File: src/rtl/ailn_moment_unit.sv
// Streaming first/second moment engine: sums x and x^2 over N samples, then divides both by N
// with two bit-serial restoring dividers. Define AILN_MOMENT_VAR_EN to add the registered variance stage.
module ailn_moment_unit #(
  parameter int N      = 8,
  parameter int DATA_W = 9
) (
  input  logic                     i_clk,
  input  logic                     i_rst,
  input  logic                     i_flush,
  input  logic                     i_valid,
  output logic                     o_ready,
  input  logic signed [DATA_W-1:0] i_x,
  output logic                     o_valid,
  input  logic                     i_ready,
  output logic signed [DATA_W-1:0] o_ex,
  output logic [2*DATA_W-2:0]      o_ex2,
  output logic [2*DATA_W-2:0]      o_var
);
  localparam int CNT_W  = $clog2(N);
  localparam int DIV_W  = $clog2(N+1);
  localparam int SQ_W   = 2*DATA_W-1;
  localparam int ACC1_W = DATA_W+CNT_W;
  localparam int ACC2_W = SQ_W+CNT_W;
  localparam int DC_W   = $clog2(ACC2_W+1);
  localparam logic [DIV_W:0] NDIV = (DIV_W+1)'(N);

  typedef enum logic [1:0] {S_ACC, S_DIV, S_VAR, S_OUT} state_t;
  state_t state;

  logic [CNT_W-1:0]         cnt;
  logic signed [ACC1_W-1:0] acc1, acc1_nx;
  logic [ACC2_W-1:0]        acc2, acc2_nx;
  logic signed [2*DATA_W-1:0] sq_full;
  logic [ACC1_W-1:0]        abs1;
  logic [ACC2_W-1:0]        q1, q2;
  logic [DIV_W-1:0]         rem1, rem2, r1_sub, r2_sub;
  logic [DIV_W:0]           r1_sh, r2_sh;
  logic                     ge1, ge2, neg;
  logic [DC_W-1:0]          dcnt;

  assign o_ready = (state == S_ACC);

  // x*x is non-negative, so zero-extending the full product is exact
  assign sq_full = i_x * i_x;
  assign acc1_nx = acc1 + ACC1_W'(i_x);
  assign acc2_nx = acc2 + ACC2_W'($unsigned(sq_full));
  assign abs1    = acc1_nx[ACC1_W-1] ? $unsigned(-acc1_nx) : $unsigned(acc1_nx);

  // One restoring step per cycle: shift in the next dividend bit, subtract N if it fits
  assign r1_sh  = {rem1, q1[ACC2_W-1]};
  assign r2_sh  = {rem2, q2[ACC2_W-1]};
  assign ge1    = (r1_sh >= NDIV);
  assign ge2    = (r2_sh >= NDIV);
  assign r1_sub = DIV_W'(r1_sh - NDIV);
  assign r2_sub = DIV_W'(r2_sh - NDIV);

`ifdef AILN_MOMENT_VAR_EN
  logic signed [2*DATA_W-1:0] ex_sq;
  assign ex_sq = o_ex * o_ex;
`else
  assign o_var = '0;
`endif

  always_ff @(posedge i_clk) begin
    if (i_rst) begin
      state   <= S_ACC;
      cnt     <= '0;
      acc1    <= '0;
      acc2    <= '0;
      q1      <= '0;
      q2      <= '0;
      rem1    <= '0;
      rem2    <= '0;
      neg     <= 1'b0;
      dcnt    <= '0;
      o_valid <= 1'b0;
      o_ex    <= '0;
      o_ex2   <= '0;
`ifdef AILN_MOMENT_VAR_EN
      o_var   <= '0;
`endif
    end else if (i_flush) begin
      state   <= S_ACC;
      cnt     <= '0;
      acc1    <= '0;
      acc2    <= '0;
      dcnt    <= '0;
      o_valid <= 1'b0;
    end else begin
      case (state)
        S_ACC: if (i_valid) begin
          acc1 <= acc1_nx;
          acc2 <= acc2_nx;
          cnt  <= cnt + 1'b1;
          if (cnt == CNT_W'(N-1)) begin
            cnt   <= '0;
            q1    <= ACC2_W'(abs1);
            q2    <= acc2_nx;
            rem1  <= '0;
            rem2  <= '0;
            neg   <= acc1_nx[ACC1_W-1];
            dcnt  <= '0;
            state <= S_DIV;
          end
        end
        S_DIV: if (dcnt == DC_W'(ACC2_W)) begin
          o_ex  <= neg ? DATA_W'(-q1[DATA_W-1:0]) : q1[DATA_W-1:0];
          o_ex2 <= q2[SQ_W-1:0];
`ifdef AILN_MOMENT_VAR_EN
          state <= S_VAR;
`else
          o_valid <= 1'b1;
          state   <= S_OUT;
`endif
        end else begin
          rem1 <= ge1 ? r1_sub : r1_sh[DIV_W-1:0];
          rem2 <= ge2 ? r2_sub : r2_sh[DIV_W-1:0];
          q1   <= {q1[ACC2_W-2:0], ge1};
          q2   <= {q2[ACC2_W-2:0], ge2};
          dcnt <= dcnt + 1'b1;
        end
`ifdef AILN_MOMENT_VAR_EN
        S_VAR: begin
          o_var   <= o_ex2 - SQ_W'($unsigned(ex_sq));
          o_valid <= 1'b1;
          state   <= S_OUT;
        end
`endif
        S_OUT: if (i_ready) begin
          o_valid <= 1'b0;
          cnt     <= '0;
          acc1    <= '0;
          acc2    <= '0;
          state   <= S_ACC;
        end
        default: state <= S_ACC;
      endcase
    end
  end
endmodule

File: config.mk
export PLATFORM = ihp-sg13g2
export DESIGN_NAME = ailn_moment_unit
export DESIGN_NICKNAME = d
export VERILOG_FILES = /design/src/rtl/ailn_moment_unit.sv
export SDC_FILE = /design/constraint.sdc
export NUM_CORES = 1
export LEC_CHECK = 0
export ABC_AREA = 1
export BUFFER_PORTS_ARGS = -buffer_cell sg13g2_buf_2
export CAP_MARGIN = 20
export CORE_ASPECT_RATIO = 1.75
export CORE_UTILIZATION = 30
export DETAILED_ROUTE_END_ITERATION = 8
export HOLD_SLACK_MARGIN = 0.06
export PLACE_DENSITY_LB_ADDON = 0.05
export SLEW_MARGIN = 20
export SYNTH_ARGS = -nofsm -noshare
export SYNTH_HDL_FRONTEND = slang
export SYNTH_SLANG_ARGS = --single-unit
File: constraint.sdc
create_clock -name i_clk -period 4.31 [get_ports i_clk]
set_clock_uncertainty 0.1 [all_clocks]
set_input_delay 0.6465 -clock i_clk [delete_from_list [all_inputs] [get_ports i_clk]]
set_output_delay 0.6465 -clock i_clk [all_outputs]
set_load 0.01 [all_outputs]
# Yosys cells after proc, flatten, opt, wreduce, memory -nomap -nowiden
# Index checks and enable logic that the tools add are counted.
[totals] regBits=118 out_inout_bits=45 word_cells=86 input_bits=14
[op_classes] mux=40 n_eq_ne=9 bitwise=1 reduce_logical=12 n_lt_le_gt_ge=2 n_mul=1 n_addsub=8
[op_table] cell="2-to-1 mux 20 bit" n=8
[op_table] cell="one-hot mux 20 bit (2 select lines)" n=3
[op_table] cell="2-to-1 mux 12 bit" n=3
[op_table] cell="2-to-1 mux 4 bit" n=6
[op_table] cell="one-hot mux 12 bit (2 select lines)" n=1
[op_table] cell="adder 20 x 18 -> 20 bit" n=1
[op_table] cell="multiplier 9 x 9 -> 18 bit" n=1
[op_table] cell="one-hot mux 4 bit (2 select lines)" n=2
[op_table] cell="2-to-1 mux 5 bit" n=3
[op_table] cell="adder 12 x 9 -> 12 bit" n=1
[op_table] cell="negator 12 bit" n=1
[op_table] cell="AND reduction 4 bit" n=3
[op_table] cell=">= comparator 5 x 4 -> 1 bit (second input constant)" n=2
[op_table] cell="one-hot mux 5 bit (2 select lines)" n=1
[op_table] cell="2-to-1 mux 3 bit" n=3
[op_table] cell="2-to-1 mux 9 bit" n=1
[op_table] cell="negator 9 bit" n=1
[op_table] cell="AND reduction 3 bit" n=3
[op_table] cell="2-to-1 mux 2 bit" n=4
[op_table] cell="inequality test 2 bit (second input constant)" n=4
[op_table] cell="subtractor 4 bit (second input constant)" n=2
[op_table] cell="one-hot mux 2 bit (3 select lines)" n=1
[op_table] cell="one-hot mux 3 bit (2 select lines)" n=1
[op_table] cell="nonzero test 2 bit" n=3
[op_table] cell="other kinds (13)" n=14

# Longest topological paths before layout
# Gate-level depths: netlist (run 1).
[depth] ltp_word=6 ltp_mapped=45 depth_no_buf=44

# Worst setup path before layout (run 1)
# Ideal clock, no wire load.
[synth_timing] path_kind="input to register" startpoint="input port i_x[7]" endpoint="register acc2[19]" cell_stages=32 path_slack_ps=733 t_required_ps=4086 arrival_ps=3353 setup_ps=124 path_buffers=1 path_cell_list="buf_8 > nand2_2 > xnor2_1 > xnor2_1 > xor2_1 > xor2_1 > nand3_1 > nand3_1 > nand3_1 > and2_1 > or2_2 > xor2_1 > inv_1 > nor2_1 > nor2b_1 > nor2b_2 > nand2_1 > nand2_1 > nand2_1 > xnor2_1 > nand3_1 > nand2_2 > nand2_2 > nand2_2 > nand2_2 > nand2_2 > nand3_1 > nor2b_1 > nand2_2 > nand2_1 > nand2_2 > a21oi_2"
[synth_between] elab_chain_cells=4
[synth_rtl] element="start, declared" line="12" source="input logic signed [DATA_W-1:0] i_x,"
[synth_rtl] element="multiplier 9 x 9 -> 18 bit" line="44" source="assign sq_full = i_x * i_x;"
[synth_rtl] element="adder 20 x 18 -> 20 bit" line="46" source="assign acc2_nx = acc2 + ACC2_W'($unsigned(sq_full));"
[synth_rtl] element="2-to-1 mux 20 bit" line="91" source="S_ACC: if (i_valid) begin"
[synth_rtl] element="one-hot mux 20 bit (2 select lines)" line="90" source="case (state)"
[synth_rtl] element="end signal, assigned" line="93" source="acc2 <= acc2_nx;"
[synth_rtl] element="end, declared" line="32" source="logic [ACC2_W-1:0] acc2, acc2_nx;"
# No other way between the ends. The select of a mux whose other input is x is not followed.
# A chain may end at the register's enable or synchronous reset.

# Final worst setup path (run 1)
[layout_timing] startpoint="input port i_x[1]" endpoint="register q2[19]"
[layout_between] elab_chain_cells=5
[layout_rtl] element="multiplier 9 x 9 -> 18 bit" line="44"
[layout_rtl] element="adder 20 x 18 -> 20 bit" line="46"
[layout_rtl] element="2-to-1 mux 20 bit" line="95" source="if (cnt == CNT_W'(N-1)) begin"
[layout_rtl] element="2-to-1 mux 20 bit" line="91"
[layout_rtl] element="one-hot mux 20 bit (2 select lines)" line="90"
[layout_rtl] element="end signal, assigned" line="98" source="q2 <= acc2_nx;"
[layout_rtl] element="end signal, assigned" line="119" source="q2 <= {q2[ACC2_W-2:0], ge2};"
[layout_rtl] element="end, declared" line="35" source="logic [ACC2_W-1:0] q1, q2;"
# No other way between the ends. The select of a mux whose other input is x is not followed.

==> run summary, run 1 <==
status: finished, violations left
failing checks: max-fanout violations
XOR/XNOR Fraction of Synth Area: 11.29%
Final Setup Violations: 0
count of unique library cells instantiated by Yosys: 36
CTS tree: built
H-tree levels: 5
grt Metal2 use: 16.76%
CTS max path bufs: 3
Clk pin slew, worst setup/hold paths: 0.02 ns
postcts setup bufs: 0
vias per std cell: 5.362
GRT Util Overall: 6.295%
fin crit share: 88.81%
initial core utilization: 30.57%
io pins: 59
DR vias: 8376
Residual DRC: 0
Fin Setup TNS: 0 ns
Crit path buffers/inverters: 2
Final GP Congestion: 0.4647
port bufs: 41
commonest cells after routing, fill and taps aside: 251 x nand2_1, 169 x a21oi_1, 143 x inv_1
CORE AREA: 54230 µm²
type of origin of the critical path: input pin
Max Cap Viol: 0
Die Y-Extent: 346.0 µm
Metal3 Use GR: 9.131%
Final nets: 1568
slew margin rel.: 87.05%
compound-cell area share of the yosys netlist: 16.77%
Area growth, synth to finish: 20.70%
wire per inst: 21.74 µm
post-synthesis sequential area ratio: 34.87%
largest family of logic cells by synthesized area: simple AND/OR/NAND/NOR gates
Post-Route WL: 33960 µm
setup ws final: 0.4821 ns
simple-gate portion of the synthesized area: 27.04%
crit path max-delay cell type: nand3_1
CP arrival: 3.90 ns
grt ovf: 0
number of synthesized register bits: 118
# hold bufs at CTS: 0
post-place setup slack: 0.1738 ns
Crit path max-delay family: simple AND/OR/NAND/NOR gates
post-route ant nets: 0
final cell count without fillers: 1562
placed cell area: 17740 µm²
P_leak: 2.214 µW
Metal4 Use GR: 0.005858%
post-CTS sizing: 0
yosys warns: 1
Syn Std Cell Area: 16580 µm²
design area: 20010 µm²
number of DRC markers in iteration 0: 289
Peak supply drop: 10910 µV
vias in the first global route: 8468
first-pass GRT wire length: 53630 µm
pwr dens: 257.9 nW/µm²
max incr delay on CP: 0.26 ns
post-DP HPWL: 27690 µm
commonest non-fill, non-tap cell in the layout: nand2_1
placed instance count: 1503
row cnt: 81
Achievable Freq: 261.2 MHz
Diodes inserted: 0
Critical Path Fanout Max: 7
# clock sinks: 118
cell with the most instances on the worst path: nand3_1
cts bufs inserted: 49
RSZ-0062 raised after global routing: false
grt peak-use layer: Metal2
min Tclk post-route: 3.828 ns
Worst-Skew Late Latency: 0.30 ns
die area: 73600 µm²
Avg Inst Size Synth: 12.58 µm²
Required @ worst endpoint: 4.38 ns
max-fanout violation count: 1
multiplexer share of the synthesized area: 0%
width of the chip: 212.7 µm
Pins Over Slew Limit: 0
Synth Instances: 1318
TAP cells: 0
Final Hold Viols: 0
CP Capture Type: flop
worst hold path class: reg2reg
Setup CP Type: in2reg
pin count of the biggest net entering global routing: 17
Slew @ Worst Pin: 0.3247 ns
share of cells above drive strength 1: 9.795%
Util after Layout: 36.90%
DRT Pass-1 Iters: 4
CTS Root Buffer Type: buf_16
initial antenna violation count: 0
-- power by group --
| part | switching (µW) | internal, µW | total, µW |
|---|---|---|---|
| clock network | 542 | 1650 | 2190 |
| logic | 850 | 560 | 1410 |
| registers | 18.9 | 1540 | 1560 |
-- final timing paths --
check | start | to | slack [ns] | depth (start not counted)
min reg2reg | rem2[3] | rem2[3] | 0.17 | 2
max reg2reg | acc2[0] | q2[19] | 1.49 | 27
max | i_x[1] | q2[19] | 0.48 | 32
min | rem2[3] | rem2[3] | 0.17 | 2
-- synthesized netlist by cell type, drive strengths merged --
library cell / count / share of area (%)
a21o: 4 / 0.31
a21oi: 171 / 9.4
a221oi: 5 / 0.44
a22oi: 19 / 1.2
and2: 6 / 0.33
buf: 74 / 4.9
dfrbpq: 118 / 35
dlygate4sd2: 1 / 0.088
inv: 144 / 4.9
nand2: 287 / 13
nand2b: 28 / 1.6
nand3: 78 / 4.3
nand3b: 1 / 0.077
nand4: 3 / 0.20
nor2: 106 / 4.7
nor2b: 25 / 1.4
nor3: 11 / 0.60
nor4: 2 / 0.13
o21ai: 98 / 5.4
or2: 5 / 0.28
or3: 1 / 0.077
tiehi: 1 / 0.044
tielo: 1 / 0.044
xnor2: 83 / 7.3
xor2: 46 / 4.0
-- cell type report --
type	instances	area (µm²)
fillers	3641	34220
multi-input cells	979	9137
flip-flops and latches	118	5781
clock buffers	49	2223
repair buffers	127	1020
tie cells	135	979.8
inverters	144	818.3
clock inverters	10	54.43
-- registers in the layout, summed over array words and instances, names as in the netlist, 5 cells and up --
register and flops:
o_ex2 17, q2 20, o_ex 9, acc1 12, acc2 20, q1 20, dcnt 5
-- routing by layer --
layer | wire length [µm] | up-vias
Metal5 | 0 | -
Metal4 | 564 | 0
Metal1 | - | 4667
Metal3 | 13330 | 90
Metal2 | 20060 | 3619
-- worst reg2reg max path: stages, from the launching register on --
cell and delay [ns]:
dfrbpq_1 0.20, nand2_1 0.09, nor2b_1 0.13, nand2_1 0.08, o21ai_1 0.07, nand2_1 0.08, o21ai_1 0.09, nand2_1 0.09
o21ai_1 0.08, a21o_1 0.17, a21oi_1 0.10, o21ai_1 0.15, a21oi_1 0.13, o21ai_1 0.18, nand2_2 0.08, nand2_2 0.04
nand3_1 0.12, nand2_2 0.07, nand2_2 0.05, nand2_2 0.04, nand2_2 0.05, nand2_2 0.04, nand3_1 0.15, nor2b_1 0.11
nand2_2 0.06, nand3_1 0.05, nand2_2 0.04, a21oi_1 0.06
-- kinds of logic after synthesis --
| group | Yosys count |
|---|---|
| XOR/XNOR | 129 |
| flip-flops | 118 |
| other | 2 |
| AND/OR/NAND/NOR | 553 |
| AO/OA/AOI/OAI | 297 |
| buffers and inverters | 219 |
-- metrics by stage --
step           hold WS [ns]  total power [µW]
6_report             0.1736              5161
5_1_grt              0.1838              5451
4_1_cts              0.1754              5216
3_5_place_dp         0.1700              3001
3_3_place_gp         0.1693              2996
2_1_floorplan        0.1582              2723
(Power assumes the default switching activity.)
==> run 2: changes to the inputs <==
Settings changed: CORE_ASPECT_RATIO 1.75 to default, SETUP_SLACK_MARGIN from default to 0.5.
==> run summary, run 2 (same netlist as run 1, synthesis figures left out) <==
status: finished, violations left (unchanged)
failing checks: max-fanout violations (unchanged)
commonest cells after routing, fill and taps aside: 222 x nand2_1, 171 x buf_1, 166 x a21oi_1 (was 251 x nand2_1, 169 x a21oi_1, 143 x inv_1)
die area: 72950 µm² (was 73600 µm²)
# hold bufs at CTS: 0 (unchanged)
Post-Route WL: 34860 µm (was 33960 µm)
WL Metal2: 19320 µm (was 20060 µm)
min Tclk post-route: 3.715 ns (was 3.828 ns)
port bufs: 41 (unchanged)
H-tree levels: 5 (unchanged)
Pins Over Slew Limit: 0 (unchanged)
Required @ worst endpoint: 4.45 ns (was 4.38 ns)
Crit path max-delay family: simple AND/OR/NAND/NOR gates (unchanged)
first-pass GRT wire length: 54490 µm (was 53630 µm)
Area growth, synth to finish: 22.76% (was 20.70%)
CORE AREA: 54120 µm² (was 54230 µm²)
slew margin rel.: 85.26% (was 87.05%)
# clock sinks: 118 (unchanged)
Fin Setup TNS: 0 ns (unchanged)
TAP cells: 0 (unchanged)
Clk pin slew, worst setup/hold paths: 0.02 ns (about the same)
io pins: 59 (unchanged)
post-place setup slack: 0.1213 ns (was 0.1738 ns)
fin crit share: 86.18% (was 88.81%)
pwr dens: 239.7 nW/µm² (was 257.9 nW/µm²)
commonest non-fill, non-tap cell in the layout: nand2_1 (unchanged)
Stages on worst setup path: 34 (was 32)
pin count of the biggest net entering global routing: 17 (unchanged)
cts bufs inserted: 49 (unchanged)
Die Y-Extent: 270.1 µm (was 346.0 µm)
DRT Pass-1 Iters: 4 (unchanged)
Final Hold Viols: 0 (unchanged)
Util after Layout: 37.61% (was 36.90%)
row cnt: 61 (was 81)
number of DRC markers in iteration 0: 312 (was 289)
vias in the first global route: 8798 (was 8468)
fill count: 3686 (was 3641)
crit path max-delay cell type: xnor2_1 (was nand3_1)
Top Registers: acc2 x20, q1 x20, q2 x20 (unchanged)
RR Startpoint: acc2[0] (unchanged)
depth of the most critical reg-to-reg path: 26 (was 27)
setup ws final: 0.5954 ns (was 0.4821 ns)
Achievable Freq: 269.2 MHz (was 261.2 MHz)
Critical Path Fanout Max: 8 (was 7)
register share of total power: 31.9% (was 30.2%)
Worst-Skew Late Latency: 0.38 ns (was 0.30 ns)
share of cells above drive strength 1: 12.53% (was 9.795%)
CTS tree: built (unchanged)
width of the chip: 270.1 µm (was 212.7 µm)
CTS Root Buffer Type: buf_8 (was buf_16)
Final GP Congestion: 0.4831 (was 0.4647)
RR Endpoint: q2[18] (was q2[19])
clock share of power: 32.1% (was 42.5%)
P_leak: 2.170 µW (was 2.214 µW)
cell with the most instances on the worst path: nand2_2 (was nand3_1)
Min-Delay Endpoint: rem1[3] (was rem2[3])
max incr delay on CP: 0.18 ns (was 0.26 ns)
Final nets: 1666 (was 1568)
routed length on Metal4: 383 µm (was 564 µm)
Switch Pwr: 1480 µW (was 1411 µW)
RSZ-0062 raised after global routing: true (was false)
Metal3 wire length: 15150 µm (was 13330 µm)
Final Setup Violations: 0 (unchanged)
GRT Util Overall: 6.316% (was 6.295%)
Peak supply drop: 5661 µV (was 10910 µV)
CP Capture Type: flop (unchanged)
post-route ant nets: 0 (unchanged)
sw frac: 30.34% (was 27.33%)
post-DP HPWL: 27800 µm (was 27690 µm)
Slew @ Worst Pin: 0.3696 ns (was 0.3247 ns)
grt ovf: 0 (unchanged)
Reg2Reg Setup Slack: 1.50 ns (was 1.49 ns)
CP arrival: 3.85 ns (was 3.90 ns)
hold path cells: 2 (unchanged)
Pint: 3396 µW (was 3749 µW)
DR vias: 8688 (was 8376)
initial antenna violation count: 0 (unchanged)
Setup CP Type: in2reg (unchanged)
Crit path buffers/inverters: 4 (was 2)
Max Cap Viol: 0 (unchanged)
max-fanout violation count: 1 (unchanged)
wire per inst: 21.00 µm (was 21.74 µm)
vias per std cell: 5.234 (was 5.362)
Residual DRC: 0 (unchanged)
worst hold path class: reg2reg (unchanged)
type of origin of the critical path: input pin (unchanged)
CTS max path bufs: 3 (unchanged)
initial core utilization: 30.63% (was 30.57%)
Diodes inserted: 0 (unchanged)
Comb pwr share: 36.0% (was 27.3%)
hold_sp: rem1[3] (was rem2[3])
==> run 2: repair_timing <==
| action | CTS | global route |
|---|---|---|
| setup buffers | 0 | 47 |
| setup endpoints to repair | 0 | 15 |
| endpoints found under the hold margin | 0 | 0 |
| resized for setup | 0 | 73 |
==> run 2: cell type report <==
class	instances	area, µm²	area share [%]
clock buffers	49	1504	7.390
multi-input cells	979	9299	45.69
flip-flops and latches	118	5781	28.40
repair buffers	225	1901	9.342
inverters	144	834.6	4.101
tie cells	135	979.8	4.814
clock inverters	10	54.43	0.2674
==> run 2: worst max-delay path by stage <==
stage | from | endpoint | slack (ns)
6_report | i_x[3] | q2[18] | 0.60
5_1_grt | i_x[0] | q2[18] | 0.28
4_1_cts | i_x[2] | q2[19] | 0.51
3_5_place_dp | i_x[2] | q2[18] | 0.12
3_3_place_gp | i_x[2] | q2[19] | 0.12
2_1_floorplan | i_x[7] | acc2[19] | 0.73
==> run 2: per-layer routing <==
metal   up-vias  share of wire (%)  GRT usage, %
Metal3       74                 43         10.27
Metal1     4868                  -             -
Metal4        3                1.1             0
Metal2     3743                 55         15.48
Metal5        -              0.029             0
==> run 2: worst register-to-register path, stage delays in order (launching register included) <==
cell and delay [ns]:
dfrbpq_1 0.20, nand2_1 0.08, nor2b_1 0.11, nand2_1 0.07, o21ai_1 0.07, nand2_1 0.07, o21ai_1 0.07, nand2_1 0.08
o21ai_1 0.07, a21o_1 0.16, a21oi_1 0.10, o21ai_1 0.17, a21oi_2 0.11, o21ai_1 0.15, nand2_2 0.09, nand2_2 0.04
nand3_1 0.14, nand2_2 0.07, nand2_2 0.05, nand2_2 0.05, nand2_2 0.05, nand2_2 0.04, nand3_1 0.13, buf_1 0.11
xnor2_1 0.11, o21ai_1 0.11, a21oi_1 0.08
==> run 2: metrics by stage <==
stage | power [µW] | cells | instance area (µm²) | hold slack, ns
detailed placement | 3180 | 1554 | 18100 | 0.1710
global placement | 3182 | 1554 | 18100 | 0.1733
floorplan | 2723 | 1451 | 17550 | 0.1582
finish | 4878 | 1660 | 20350 | 0.1772
global route | 5195 | 1660 | 20350 | 0.1863
CTS | 4774 | 1613 | 19660 | 0.1782
==> run 2: power groups by stage <==
stage	Clock [µW]	Sequential (µW)	Combinational [µW]
final	1570	1550	1760
after global routing	1660	1560	1980
after CTS	1600	1560	1620
after detailed placement	0	1570	1610
after global placement	0	1570	1610
after floorplan	0	1560	1160
==> run 3: changes to the inputs <==
Settings changed: ABC_AREA 1 to default.
==> run summary, run 3 <==
status: finished, violations left (unchanged)
failing checks: max-fanout violations (unchanged)
io pins: 59 (unchanged)
Clk pin slew, worst setup/hold paths: 0.02 ns (about the same)
first-pass GRT wire length: 66630 µm (was 54490 µm)
number of synthesized register bits: 118 (unchanged)
RSZ-0062 raised after global routing: true (unchanged)
CP Capture Type: flop (unchanged)
Main synth FF type: dfrbpq_1 (unchanged)
CP arrival: 3.91 ns (was 3.85 ns)
slew margin rel.: 83.43% (was 85.26%)
Synth Instances: 1483 (was 1318)
post-synthesis sequential area ratio: 31.06% (was 34.87%)
post-route ant nets: 0 (unchanged)
Commonest cells post-synth: 217 x nand2_1, 162 x nor2_1, 161 x a21oi_1, 125 x o21ai_1, 118 x dfrbpq_1 (was 251 x nand2_1, 169 x a21oi_1, 133 x inv_1, 118 x dfrbpq_1, 101 x nor2_1)
RR Startpoint: acc2[2] (was acc2[0])
register share of total power: 35.7% (was 31.9%)
Required @ worst endpoint: 4.45 ns (about the same)
top cell type by total area after synthesis: dfrbpq_1 (unchanged)
number of DRC markers in iteration 0: 433 (was 312)
cts bufs inserted: 49 (unchanged)
most common cell in the netlist: nand2_1 (unchanged)
Setup CP Type: in2reg (unchanged)
GRT Util Overall: 6.856% (was 6.316%)
Achievable Freq: 265.3 MHz (was 269.2 MHz)
crit path max-delay cell type: mux2_1 (was xnor2_1)
# clock sinks: 118 (unchanged)
initial antenna violation count: 0 (unchanged)
TAP cells: 0 (unchanged)
hold path cells: 1 (was 2)
count of unique library cells instantiated by Yosys: 37 (was 36)
Final Hold Viols: 0 (unchanged)
worst hold path class: reg2reg (unchanged)
largest family of logic cells by synthesized area: simple AND/OR/NAND/NOR gates (unchanged)
Comb pwr share: 27.6% (was 36.0%)
wire per inst: 22.84 µm (was 21.00 µm)
XOR/XNOR Fraction of Synth Area: 10.84% (was 11.29%)
vias per std cell: 5.602 (was 5.234)
P_leak: 2.456 µW (was 2.170 µW)
CTS tree: built (unchanged)
Util after Layout: 37.56% (was 37.61%)
Top Registers: acc2 x20, q1 x20, q2 x20 (unchanged)
Worst-Skew Late Latency: 0.38 ns (about the same)
Pins Over Slew Limit: 0 (unchanged)
multiplexer share of the synthesized area: 1.180% (was 0%)
post-DP HPWL: 33570 µm (was 27800 µm)
clock share of power: 36.6% (was 32.1%)
Seq. cell area: 5781 µm² (unchanged)
Diodes inserted: 0 (unchanged)
width of the chip: 284.1 µm (was 270.1 µm)
design area: 22940 µm² (was 20350 µm²)
Reg2Reg Setup Slack: 0.92 ns (was 1.50 ns)
depth of the most critical reg-to-reg path: 25 (was 26)
Max Cap Viol: 0 (unchanged)
setup ws final: 0.5412 ns (was 0.5954 ns)
DRT Pass-1 Iters: 4 (unchanged)
Syn Std Cell Area: 18610 µm² (was 16580 µm²)
Peak supply drop: 5134 µV (was 5661 µV)
vias in the first global route: 10785 (was 8798)
post-place setup slack: -0.008052 ns (was 0.1213 ns)
CTS Root Buffer Type: buf_8 (unchanged)
simple-gate portion of the synthesized area: 29.37% (was 27.04%)
max incr delay on CP: 0.20 ns (was 0.18 ns)
Critical Path Fanout Max: 8 (unchanged)
commonest non-fill, non-tap cell in the layout: buf_1 (was nand2_1)
Post-Route WL: 42410 µm (was 34860 µm)
CORE AREA: 61090 µm² (was 54120 µm²)
multi-input logic area: 11530 µm² (was 9299 µm²)
initial core utilization: 30.47% (was 30.63%)
yosys warns: 1 (unchanged)
fill count: 4152 (was 3686)
pwr dens: 187.0 nW/µm² (was 239.7 nW/µm²)
DR vias: 10402 (was 8688)
cell with the most instances on the worst path: xnor2_1 (was nand2_2)
Die Y-Extent: 284.1 µm (was 270.1 µm)
pin count of the biggest net entering global routing: 17 (unchanged)
Final nets: 1863 (was 1666)
Final GP Congestion: 0.4783 (was 0.4831)
Slew @ Worst Pin: 0.4155 ns (was 0.3696 ns)
top cell type's share of synthesized area: 31.06% (was 34.87%)
placed cell area: 20660 µm² (was 18100 µm²)
share of cells above drive strength 1: 9.262% (was 12.53%)
Avg Inst Size Synth: 12.55 µm² (was 12.58 µm²)
port bufs: 41 (unchanged)
CP startpoint: i_x[2] (was i_x[3])
compound-cell area share of the yosys netlist: 19.85% (was 16.77%)
Residual DRC: 0 (unchanged)
fin crit share: 87.44% (was 86.18%)
Fin Setup TNS: 0 ns (unchanged)
Switch Pwr: 1138 µW (was 1480 µW)
H-tree levels: 5 (unchanged)
die area: 80710 µm² (was 72950 µm²)
CP endpoint: q2[19] (was q2[18])
CTS max path bufs: 3 (unchanged)
RR Endpoint: q2[19] (was q2[18])
Final Hold Slack: 0.1804 ns (was 0.1772 ns)
sw frac: 26.52% (was 30.34%)
max-fanout violation count: 1 (unchanged)
commonest cells after routing, fill and taps aside: 237 x buf_1, 214 x nand2_1, 157 x nor2_1 (was 222 x nand2_1, 171 x buf_1, 166 x a21oi_1)
type of origin of the critical path: input pin (unchanged)
ranking of synthesized cells by area: dfrbpq_1 31%, nand2_1 8.5%, a21oi_1 7.8% (was dfrbpq_1 35%, nand2_1 11%, a21oi_1 9.2%)
grt ovf: 0 (unchanged)
row cnt: 65 (was 61)
Pint: 3151 µW (was 3396 µW)
Area growth, synth to finish: 23.26% (was 22.76%)
Final Setup Violations: 0 (unchanged)
# hold bufs at CTS: 0 (unchanged)
min Tclk post-route: 3.769 ns (was 3.715 ns)
==> run 3: area by class of cell <==
cell class                      instances  area share, %
Inverter                               34         0.8225
Clock buffer                           49          6.556
Sequential cell                       118          25.20
Multi-Input combinational cell       1185          50.27
Timing Repair Buffer                  326          12.65
Clock inverter                         10         0.2372
Tie cell                              135          4.270
==> run 3: metal layers <==
layer   track usage [%]  vias to the layer above  routed length (µm)
Metal3            12.04                       75               19930
Metal1                -                     5704                   -
Metal4                0                        0                 278
Metal2            15.69                     4623               22200
Metal5                0                        -                   0
==> run 3: timing repair <==
item                                    in CTS  in global routing
pin swaps                                    6                 73
endpoints found under the setup margin       8                 22
setup buffers                                5                 37
gates resized for setup                     11                 58
==> run 3: worst min path at each step <==
stage | startpoint | endpoint | slack (ns)
5_1_grt | rem2[3] | rem2[3] | 0.19
6_report | rem2[3] | rem2[3] | 0.18
4_1_cts | rem1[3] | rem1[3] | 0.18
3_5_place_dp | rem1[3] | rem1[3] | 0.17
3_3_place_gp | rem2[3] | rem2[3] | 0.17
2_1_floorplan | rem2[3] | rem2[3] | 0.16
==> run 3: stage by stage <==
stage / instances / power, µW
2_1_floorplan: 1616 / 2379
3_3_place_gp: 1756 / 2684
3_5_place_dp: 1756 / 2688
4_1_cts: 1820 / 4292
5_1_grt: 1857 / 4548
6_report: 1857 / 4291
==> run 3: cells by family (layout without fill, tap and decap cells) <==
group | count (synthesis) | after routing
XOR/XNOR | 139 | 139
AO/OA/AOI/OAI | 375 | 375
buffers and inverters | 178 | 419
AND/OR/NAND/NOR | 659 | 659
multiplexers | 12 | 12
flip-flops | 118 | 118
other | 2 | 135
==> run 3: critical path: cells and delay by family <==
kind | cells | cell delay [ns]
compound gates | 9 | 1.11
xor+xnor | 6 | 0.81
buf+inv | 7 | 0.64
simple gates | 6 | 0.50
mux | 1 | 0.20
==> run 3: power groups by stage <==
stage	Combinational, µW	Clock [µW]	Sequential (µW)
floorplan	840	0	1540
global placement	1140	0	1550
detailed placement	1140	0	1550
CTS	1160	1600	1530
global route	1350	1670	1540
finish	1190	1570	1530
